**config.mk**
```make
export PLATFORM = ihp-sg13g2
export DESIGN_NAME = bcd_scan_display_flat
export DESIGN_NICKNAME = d
export VERILOG_FILES = /design/src/rtl/bcd_scan_display_if.sv /design/src/rtl/bcd_scan_display.sv /design/src/flat_wrapper.sv
export SDC_FILE = /design/constraint.sdc
export NUM_CORES = 1
export LEC_CHECK = 0
export BUFFER_PORTS_ARGS = -buffer_cell sg13g2_buf_1
export CORE_MARGIN = 30
export CORE_UTILIZATION = 57
export CTS_CLUSTER_DIAMETER = 120
export DETAILED_ROUTE_END_ITERATION = 7
export PLACE_DENSITY = 0.78
export SETUP_SLACK_MARGIN = 0.4
export SKIP_LAST_GASP = 1
export SLEW_MARGIN = 20
export SYNTH_ARGS = -nofsm -noshare
export SYNTH_HDL_FRONTEND = slang
export SYNTH_SLANG_ARGS = --single-unit
```
**constraint.sdc**
```tcl
create_clock -name clk -period 1.35 [get_ports clk]
set_input_delay 0.135 -clock clk [delete_from_list [all_inputs] [get_ports clk]]
set_output_delay 0.135 -clock clk [all_outputs]
set_load 0.02 [all_outputs]
```
**src/rtl/bcd_scan_display_if.sv**
```systemverilog
// Counter-to-display link: packed BCD count and carry in, multiplexed
// active-low 7-segment drive and sticky error flag out.
interface bcd_scan_display_if;
    logic [6:0] count_in;
    logic       carry_in;
    logic [6:0] seg_n;
    logic       dp_n;
    logic [1:0] dig_n;
    logic       err;

    modport master (
        output count_in, carry_in,
        input  seg_n, dp_n, dig_n, err
    );

    modport slave (
        input  count_in, carry_in,
        output seg_n, dp_n, dig_n, err
    );
endinterface

```
**src/rtl/bcd_scan_display.sv**
```systemverilog
// Two-digit multiplexed common-anode 7-segment driver for the mod-80 BCD count.
// Optional macro LZ_BLANK_EN blanks a leading zero in the tens slot.
module bcd_scan_display #(
    parameter int SCAN_DIV = 1000,
    parameter int DP_HOLD  = 4
) (
    input  logic                  clk,
    input  logic                  Rst_n,
    bcd_scan_display_if.slave     bus
);
    localparam int DW = (SCAN_DIV > 2) ? $clog2(SCAN_DIV) : 1;
    localparam int FW = $clog2(DP_HOLD + 1);
    localparam logic [DW-1:0] DIV_LAST = DW'(SCAN_DIV - 1);
    localparam logic [FW-1:0] DP_LOAD  = FW'(DP_HOLD);

    logic [DW-1:0] div_cnt_q, div_cnt_d;
    logic          slot_q, slot_d;
    logic [6:0]    shadow_q, shadow_d;
    logic [FW-1:0] dp_frames_q, dp_frames_d;
    logic          err_q, err_d;
    logic [6:0]    seg_n_q, seg_n_d;
    logic          dp_n_q, dp_n_d;
    logic [1:0]    dig_n_q, dig_n_d;

    logic          slot_end;
    logic          frame_bnd;
    logic          blank;
    logic [3:0]    digit;

    function automatic logic [6:0] seg_decode(input logic [3:0] d);
        logic [6:0] s;
        case (d)
            4'd0:    s = 7'h40;
            4'd1:    s = 7'h79;
            4'd2:    s = 7'h24;
            4'd3:    s = 7'h30;
            4'd4:    s = 7'h19;
            4'd5:    s = 7'h12;
            4'd6:    s = 7'h02;
            4'd7:    s = 7'h78;
            4'd8:    s = 7'h00;
            4'd9:    s = 7'h10;
            default: s = 7'h06;
        endcase
        return s;
    endfunction

    assign slot_end  = (div_cnt_q == DIV_LAST);
    assign frame_bnd = slot_end && slot_q;

    // Scan timebase: wrap and slot toggle share one edge.
    always_comb begin
        div_cnt_d = slot_end ? '0 : div_cnt_q + 1'b1;
        slot_d    = slot_end ? ~slot_q : slot_q;
    end

    // Capture only at frame boundaries so a frame never tears.
    always_comb begin
        shadow_d = frame_bnd ? bus.count_in : shadow_q;
        err_d    = err_q | (frame_bnd && (bus.count_in[3:0] > 4'd9));
    end

    // Carry reload wins over the per-frame decrement.
    always_comb begin
        dp_frames_d = dp_frames_q;
        if (bus.carry_in)
            dp_frames_d = DP_LOAD;
        else if (frame_bnd && (dp_frames_q != '0))
            dp_frames_d = dp_frames_q - 1'b1;
    end

    assign blank = (div_cnt_q == '0);
    assign digit = slot_q ? {1'b0, shadow_q[6:4]} : shadow_q[3:0];

    // Output decode from the current state; registered below.
    always_comb begin
        seg_n_d = 7'h7F;
        dp_n_d  = 1'b1;
        dig_n_d = 2'b11;
        if (!blank) begin
            dig_n_d = slot_q ? 2'b01 : 2'b10;
            seg_n_d = seg_decode(digit);
`ifdef LZ_BLANK_EN
            if (slot_q && (shadow_q[6:4] == 3'd0))
                seg_n_d = 7'h7F;
`endif
            if (!slot_q && (dp_frames_q != '0))
                dp_n_d = 1'b0;
        end
    end

    always_ff @(posedge clk or negedge Rst_n) begin
        if (!Rst_n) begin
            div_cnt_q   <= '0;
            slot_q      <= 1'b0;
            shadow_q    <= '0;
            dp_frames_q <= '0;
            err_q       <= 1'b0;
            seg_n_q     <= 7'h7F;
            dp_n_q      <= 1'b1;
            dig_n_q     <= 2'b11;
        end else begin
            div_cnt_q   <= div_cnt_d;
            slot_q      <= slot_d;
            shadow_q    <= shadow_d;
            dp_frames_q <= dp_frames_d;
            err_q       <= err_d;
            seg_n_q     <= seg_n_d;
            dp_n_q      <= dp_n_d;
            dig_n_q     <= dig_n_d;
        end
    end

    assign bus.seg_n = seg_n_q;
    assign bus.dp_n  = dp_n_q;
    assign bus.dig_n = dig_n_q;
    assign bus.err   = err_q;
endmodule

```
**src/flat_wrapper.sv**
```systemverilog
// flat-port wrapper written by rule: the top's interface ports become plain ports
module bcd_scan_display_flat 
#(
    parameter int SCAN_DIV = 1000,
    parameter int DP_HOLD  = 4
)
  (clk, Rst_n, bus_count_in, bus_carry_in, bus_seg_n, bus_dp_n, bus_dig_n, bus_err);
  bcd_scan_display_if bus_i ();
  input  logic clk;
  input  logic Rst_n;
  input wire logic [$bits(bus_i.count_in)-1:0] bus_count_in;
  input wire logic [$bits(bus_i.carry_in)-1:0] bus_carry_in;
  output wire logic [$bits(bus_i.seg_n)-1:0] bus_seg_n;
  output wire logic [$bits(bus_i.dp_n)-1:0] bus_dp_n;
  output wire logic [$bits(bus_i.dig_n)-1:0] bus_dig_n;
  output wire logic [$bits(bus_i.err)-1:0] bus_err;
  assign bus_i.count_in = bus_count_in;
  assign bus_i.carry_in = bus_carry_in;
  assign bus_seg_n = bus_i.seg_n;
  assign bus_dp_n = bus_i.dp_n;
  assign bus_dig_n = bus_i.dig_n;
  assign bus_err = bus_i.err;
  bcd_scan_display #(.SCAN_DIV(SCAN_DIV), .DP_HOLD(DP_HOLD)) u_core (.clk(clk), .Rst_n(Rst_n), .bus(bus_i));
endmodule
```
# After elaboration in Yosys (flattened, before gate mapping)
# Memory sizes are Yosys's and may differ from the RTL's.
# Index checks and enable logic that the tools add are counted.
# op_classes
eq_ne	1
n_addsub	2
reduce_logical	8
bitwise	2
muxes	9
n_lt_le_gt_ge	1
# op_table
op	n
$add 10x1->10 const B	1
$eq 10x10->1 const B	1
$logic_not 10->1	1
$mux 10	1
$mux 7	1
$mux 3	2
$gt 4x4->1 const B	1
$logic_and 1x1->1	4
$mux 2	2
$mux 4	1
$reduce_bool 3->1	1
$sub 3x1->3 const B	1
$mux 1	2
$reduce_bool 2->1	1
$logic_not 1->1	1
$not 1->1	1
$or 1x1->1	1
# totals
mem_bits_ro	112
n_memories	1
input_bits	10
out_inout_bits	11
register_bits	32
# memory_table
name	depth	word_bits	rd	rd_ports_with_merged_regs	wr	line	text
(no name shown)	16	7	1	0	0	bcd_scan_display.sv:32	case (d)

# Logic depth before layout (Yosys ltp)
# Gate-level depths: netlist of run 1.
# depth
word_depth	5
mapped_depth	6
mapped_depth_nobuf	4

# Worst setup path before layout of run 1
# Ideal clock, no wire load.
# synth_path
path_kind	register to register
from	register u_core.div_cnt_q[0]
to	register u_core.shadow_q[1]
path_buffers	1
stages_incl_launch_ff	6
slack_ps	349
arrival_ps	880
setup_time_ps	122
t_required_ps	1228
cell_sequence	dfrbpq_1 > and3_2 > and2_2 > and3_1 > buf_8 > mux2_1
# synth_via
elab_chain_len	2
# synth_lines
item	line	text
from (decl)	bcd_scan_display.sv:16	logic [DW-1:0] div_cnt_q, div_cnt_d;
from (signal assigned)	bcd_scan_display.sv:103	div_cnt_q <= div_cnt_d;
$eq 10x10->1	bcd_scan_display.sv:48	assign slot_end = (div_cnt_q == DIV_LAST);
$logic_and 1x1->1	bcd_scan_display.sv:49	assign frame_bnd = slot_end && slot_q;
to (signal assigned)	bcd_scan_display.sv:105	shadow_q <= shadow_d;
to (decl)	bcd_scan_display.sv:18	logic [6:0] shadow_q, shadow_d;
# No other way between the ends.
# A chain may end at the register's enable or synchronous reset.

# Worst setup path after layout of run 1
# layout_path
from	register u_core.div_cnt_q[5]
to	register u_core.shadow_q[3]
# Same word-level chain as after synthesis.

==> flow_metrics.env, run 1 <==
export IMPL_outcome="finished clean"
export IMPL_clkPwrFrac=0.288
export IMPL_ant_nets=0
export IMPL_gp_congestion=0.503
export IMPL_syn_area_um2=2830
export IMPL_drv_slew=0
export IMPL_netlist_instances=154
export IMPL_setup_viol=0
export IMPL_synth_area_leader_cell="dfrbpq_1"
export IMPL_switchingPower_uw=240
export IMPL_syn_nets=164
export IMPL_start_kind="flip-flop"
export IMPL_synth_area_top_cells="dfrbpq_1, mux2_1, nor2_1"
export IMPL_endpoint="u_core.shadow_q[3]"
export IMPL_dieArea_um2=17000
export IMPL_clkLatencyLatePin_ps=220
export IMPL_dr_total_vias=1321
export IMPL_ys_ff_latch=32
export IMPL_rsz0062_at_grt="yes"
export IMPL_wl_metal4_um=331
export IMPL_cts_made_buffers=9
export IMPL_fin_ws_ps=348
export IMPL_grt_overflow=0
export IMPL_die_x_um=130
export IMPL_portBuffers=20
export IMPL_rows=18
export IMPL_tapCellCount=0
export IMPL_fin_setup_tns_ps=0
export IMPL_drv_fanout=0
export IMPL_drc=0
export IMPL_grt_pass1_wl_um=7570
export IMPL_ctsHoldBuffers=0
export IMPL_dpl_hpwl_um=3360
export IMPL_wl_metal3_um=2180
export IMPL_synth_warning_count=1
export IMPL_final_common_cell="buf_1"
export IMPL_drive_gt1_frac=0.180
export IMPL_hold_viol=0
export IMPL_pwr_share_comb=0.014
export IMPL_cp_startpoint="u_core.div_cnt_q[5]"
export IMPL_reg2reg_depth=5
export IMPL_fmax_mhz=998
export IMPL_clk_pin_slew_worst_paths_ps=40
export IMPL_synth_flop_cell="dfrbpq_1"
export IMPL_fin_util=0.710
export IMPL_clk_path_buf_depth=2
export IMPL_p_per_area_nw_per_um2=522
export IMPL_regToRegSetupSlack_ps=350
export IMPL_layout_common_cells="buf_1, dfrbpq_1, inv_1"
export IMPL_yosysSeqAreaShare=0.555
export IMPL_intPower_uw=1520
export IMPL_cp_max_fo=8
export IMPL_dr_pass1_iters=4
export IMPL_critPathKind="reg -> reg"
export IMPL_initial_core_util=0.592
export IMPL_hold_start="bus_count_in[0]"
export IMPL_wl_per_cell_um=23.4
export IMPL_grt_total_usage=0.0391
export IMPL_swShare=0.136
export IMPL_p_leak_uw=0.105
export IMPL_synth_avg_cell_area_um2=18.3
export IMPL_htree_levels=3
export IMPL_highest_layer="Metal5"
export IMPL_min_path_type="in -> reg"
export IMPL_worst_slew_pin_transition_ps=208
export IMPL_cp_arrival_ps=1100
export IMPL_cap_violations=0
export IMPL_antenna_found_initial=0
export IMPL_maxSlewHeadroom=0.917
export IMPL_drt_vias_per_instance=6.09
export IMPL_wirelength_um=5070
export IMPL_core_area_um2=4770
export IMPL_finalCritPeriodShare=0.742
export IMPL_yosysTopAreaCellShare=0.555
export IMPL_cts_sinks=32
export IMPL_grt_max_degree=9
export IMPL_ir_worst_vdd_v=0.00423
export IMPL_power_total_uw=1770
export IMPL_area_growth_pct=19.8
export IMPL_final_setup_skew_ps=7.97
export IMPL_synth_cell_types=28
export IMPL_metal2_length_um=2550
export IMPL_end_kind="flip-flop"
export IMPL_cts_tree="built"
export IMPL_root_buffer="buf_4"
export IMPL_insertedDiodeCount=0
export IMPL_dpl_worst_slack_ps=224
export IMPL_p_seq_frac=0.698
export IMPL_drt_initial_drc_count=134
export IMPL_grt_pass1_vias=1265
export IMPL_r2r_start="u_core.div_cnt_q[5]"
export IMPL_die_height_um=130
export IMPL_required_ps=1450
export IMPL_min_period_ps=1000
export IMPL_nets=224
export IMPL_reg2reg_to="u_core.shadow_q[3]"
export IMPL_ios=21
synthesized netlist by cell type, drive strengths merged (3+ instances only):
cell and instances:
dfrbpq 32, inv 16, nor2 14, mux2 12, a21oi 9, o21ai 9
nand2 8, and3 6, nor2b 6, xnor2 6, buf 5, nand3 5
nor3 5, a21o 3, nand4 3, nor4 3
layout make-up:
class | count | area (um^2)
Sequential cell | 32 | 1590
Fill cell | 228 | 1380
Inverter | 16 | 87.1
Timing Repair Buffer | 54 | 423
Multi-Input combinational cell | 101 | 1120
Clock buffer | 14 | 167
per-layer routing:
layer,global-route usage,vias to the layer above
Metal2,0.0969,589
Metal1,-,671
Metal3,0.0634,59
Metal5,0,-
Metal4,0,2
power groups by stage:
stage | clock (uW) | combinational (uW) | sequential, uW
after floorplan | 0 | 2.35 | 1250
after global placement | 0 | 24.1 | 1250
after detailed placement | 0 | 24.5 | 1250
after CTS | 513 | 24.6 | 1230
after global routing | 550 | 27.6 | 1230
final | 508 | 24.9 | 1230
metrics by stage:
step	area (um^2)	hold slack (ps)	instances
6_report	3380	102	217
5_1_grt	3380	93.8	217
4_1_cts	3300	97.9	209
3_5_place_dp	2980	271	179
3_3_place_gp	2980	267	179
2_1_floorplan	2840	232	154
cells by family after synthesis:
family                 after synthesis  share of synthesized area
AND/OR/NAND/NOR                     56                      0.182
flip-flops                          32                      0.555
AO/OA/AOI/OAI                       25                     0.0892
buffers and inverters               21                     0.0559
multiplexers                        12                     0.0771
XOR/XNOR                             8                     0.0411
critical path: stages (launching register included):
cell      delay [ps]
dfrbpq_2         210
and3_1           160
and2_2           120
and3_2           150
buf_8             90
mux2_1           150
how the worst min path moves through the flow:
stage	endpoint	slack (ps)	cells past startpoint
5_1_grt	u_core.shadow_q[4]	90	2
3_3_place_gp	u_core.div_cnt_q[0]	270	1
4_1_cts	u_core.shadow_q[6]	100	2
6_report	u_core.shadow_q[0]	100	2
2_1_floorplan	u_core.bus.dig_n[0]	230	0
3_5_place_dp	u_core.div_cnt_q[0]	270	1
state kept, by name (all words and copies together) (netlist names):
register            cells
u_core.div_cnt_q       10
u_core.shadow_q         7
u_core.bus.dig_n        2
u_core.slot_q           1
u_core.bus.seg_n        7
u_core.bus.err          1
u_core.dp_frames_q      3
u_core.bus.dp_n         1
timing repair:
item	4_1_cts	5_1_grt
pin swaps	3	7
gates resized for setup	10	7
setup endpoints to repair	15	20
gates cloned	0	0
setup buffers	16	8
Power figures use the tool's default switching activity.
==> run 2, diff against run 1 <==
- ABC_AREA: unset -> 1
- CORE_UTILIZATION: 57 -> 51
- PLACE_DENSITY: 0.78 -> 0.74
- clock period: 1.35 -> 0.9 ns (I/O delays scaled with it)
==> run 2 against run 1 <==
- sequential share of layout area fell by 5.6 points
- the run now ends with setup timing unresolved
- largest power group unchanged
- critical path type unchanged
- register-to-register slack got worse by 460 ps
- final area is 14% higher
- clock skew decreased by 4.7 ps
- largest cell class unchanged
- highest routed layer is now Metal4
- power increased by 50%
==> flow_metrics.env, run 2 <==
export IMPL_outcome="complete, but fails checks"
export IMPL_violations="setup timing"
export IMPL_start_kind="flip-flop"
export IMPL_final_common_cell="buf_1"
export IMPL_synth_warning_count=1
export IMPL_ant_nets=0
export IMPL_grt_max_degree=9
export IMPL_grt_total_usage=0.0425
export IMPL_yosysMostFrequentCell="dfrbpq_1"
export IMPL_largest_reg_flops=10
export IMPL_ys_ff_latch=32
export IMPL_synth_avg_cell_area_um2=16.7
export IMPL_dr_pass1_iters=4
export IMPL_root_buffer="buf_4"
export IMPL_clk_path_buf_depth=2
export IMPL_end_kind="flip-flop"
export IMPL_p_per_area_nw_per_um2=688
export IMPL_fmax_mhz=991
export IMPL_synth_area_top_cells="dfrbpq_1, nor2_1, inv_1"
export IMPL_required_ps=1000
export IMPL_cap_violations=0
export IMPL_clkLatencyLatePin_ps=220
export IMPL_pwr_share_comb=0.015
export IMPL_drt_vias_per_instance=5.52
export IMPL_synth_cell_types=23
export IMPL_drt_initial_drc_count=122
export IMPL_yosysSeqAreaShare=0.576
export IMPL_clkPwrFrac=0.291
export IMPL_dieArea_um2=17700
export IMPL_r2r_start="u_core.div_cnt_q[0]"
export IMPL_reg2reg_to="u_core.shadow_q[2]"
export IMPL_intPower_uw=2290
export IMPL_syn_area_um2=2720
export IMPL_maxSlewHeadroom=0.905
export IMPL_cts_sinks=32
export IMPL_fin_cells=248
export IMPL_power_total_uw=2650
export IMPL_placedCellCount=210
export IMPL_crit_chain="nand2_2 -> nor3_2 -> nand2_2 -> nor2_2 -> buf_2 -> buf_8 -> mux2_2"
export IMPL_grt_pass1_vias=1296
export IMPL_rsz0062_at_grt="yes"
export IMPL_wirelength_um=5610
export IMPL_grt_pass1_wl_um=8170
export IMPL_synth_area_leader_cell="dfrbpq_1"
export IMPL_drv_slew=0
export IMPL_wl_per_cell_um=22.6
export IMPL_drive_gt1_frac=0.419
export IMPL_swShare=0.135
export IMPL_grt_overflow=0
export IMPL_clk_pin_slew_worst_paths_ps=40
export IMPL_syn_nets=173
export IMPL_hold_start="bus_count_in[1]"
export IMPL_reg2reg_depth=7
export IMPL_die_height_um=133
export IMPL_antenna_found_initial=0
export IMPL_ios=21
export IMPL_setup_viol=28
export IMPL_regMostFlops="u_core.div_cnt_q"
export IMPL_fin_ws_ps=-109
export IMPL_cp_arrival_ps=1110
export IMPL_tapCellCount=0
export IMPL_initial_core_util=0.523
export IMPL_drc=0
export IMPL_insertedDiodeCount=0
export IMPL_crit_top_cell="nand2_2"
export IMPL_nets=254
export IMPL_critPathKind="reg -> reg"
export IMPL_dr_total_vias=1370
export IMPL_regToRegSetupSlack_ps=-110
export IMPL_cts_made_buffers=9
export IMPL_yosysTopAreaCellShare=0.576
export IMPL_p_leak_uw=0.119
export IMPL_max_stage_delay_ps=200
export IMPL_dpl_worst_slack_ps=-97.5
export IMPL_finalCritPeriodShare=1.12
export IMPL_portBuffers=20
export IMPL_rows=19
export IMPL_min_period_ps=1010
export IMPL_cts_tree="built"
export IMPL_core_area_um2=5210
export IMPL_final_setup_skew_ps=3.29
export IMPL_cp_max_fo=8
export IMPL_hold_viol=0
export IMPL_layout_common_cells="buf_1, dfrbpq_1, buf_8"
export IMPL_netlist_instances=163
export IMPL_synth_flop_cell="dfrbpq_1"
export IMPL_hold_depth=3
export IMPL_gp_congestion=0.504
export IMPL_switchingPower_uw=358
export IMPL_area_growth_pct=41.5
export IMPL_min_path_type="in -> reg"
export IMPL_drv_fanout=0
export IMPL_p_seq_frac=0.694
export IMPL_worst_slew_pin_transition_ps=238
export IMPL_dpl_hpwl_um=3600
export IMPL_ir_worst_vdd_v=0.00509
export IMPL_htree_levels=3
export IMPL_cp_slowest_cell="dfrbpq_2"
export IMPL_die_x_um=133
export IMPL_holdPathEnd="u_core.shadow_q[1]"
export IMPL_synth_top_cells_by_count="dfrbpq_1, inv_1, nor2_1, nand2_1, o21ai_1"
export IMPL_fin_setup_tns_ps=-1720
-- run 2: cells by family (layout without fill, tap and decap cells) --
logic type,Yosys count,count (layout),synth area share
AND/OR/NAND/NOR,74,74,0.232
buffers and inverters,33,118,0.0820
flip-flops,32,32,0.576
AO/OA/AOI/OAI,15,15,0.0520
multiplexers,5,5,0.0367
XOR/XNOR,4,4,0.0213
-- run 2: through the flow --
stage          utilization  area, um^2  hold slack, ps
2_1_floorplan            -        2760             143
3_3_place_gp         0.597        3110             217
3_5_place_dp         0.597        3110             225
4_1_cts              0.707        3680            47.3
5_1_grt              0.740        3850            51.6
6_report             0.740        3850            53.0
-- run 2: worst max-delay path: cells and delay by family, from the launching register on --
family / cells / cell delay, ps
buf+inv: 2 / 180
flops: 1 / 200
mux: 1 / 170
simple gates: 4 / 340
-- run 2: cell type report --
| class | instances | area, um^2 |
|---|---|---|
| inverters | 31 | 230 |
| clock buffers | 15 | 174 |
| multi-input cells | 98 | 1040 |
| repair buffers | 72 | 813 |
| fillers | 220 | 1360 |
| flip-flops and latches | 32 | 1590 |
-- run 2: what timing repair did --
action,CTS,global route
endpoints found under the setup margin,42,42
hold buffers,1,0
setup buffers,13,9
endpoints found under the hold margin,1,0
gates resized for setup,59,21
pin swaps,14,18
-- run 2: how the worst max path moves through the flow --
| stage | slack [ps] | depth (start not counted) | start | to |
|---|---|---|---|---|
| 3_3_place_gp | -30 | 8 | u_core.slot_q | u_core.bus.seg_n[3] |
| 5_1_grt | -160 | 8 | u_core.div_cnt_q[0] | u_core.bus.err |
| 3_5_place_dp | -100 | 8 | u_core.div_cnt_q[1] | u_core.dp_frames_q[2] |
| 2_1_floorplan | -60 | 7 | u_core.div_cnt_q[4] | u_core.shadow_q[6] |
| 6_report | -110 | 7 | u_core.div_cnt_q[0] | u_core.shadow_q[2] |
| 4_1_cts | -80 | 8 | u_core.div_cnt_q[0] | u_core.dp_frames_q[2] |
-- run 2: metal layers --
layer | routed length [um] | GRT usage | part of all wire
Metal5 | 0 | 0 | 0
Metal4 | 281 | 0.000521 | 0.050
Metal3 | 2150 | 0.0589 | 0.38
Metal2 | 3180 | 0.117 | 0.57
-- run 2: power by group through the flow --
stage / clock network, uW / registers (uW) / logic [uW]
3_3_place_gp: 0 / 1850 / 33.3
6_report: 771 / 1840 / 38.9
5_1_grt: 848 / 1830 / 42.1
4_1_cts: 784 / 1840 / 38.1
3_5_place_dp: 0 / 1850 / 35.1
2_1_floorplan: 0 / 1860 / 1.53
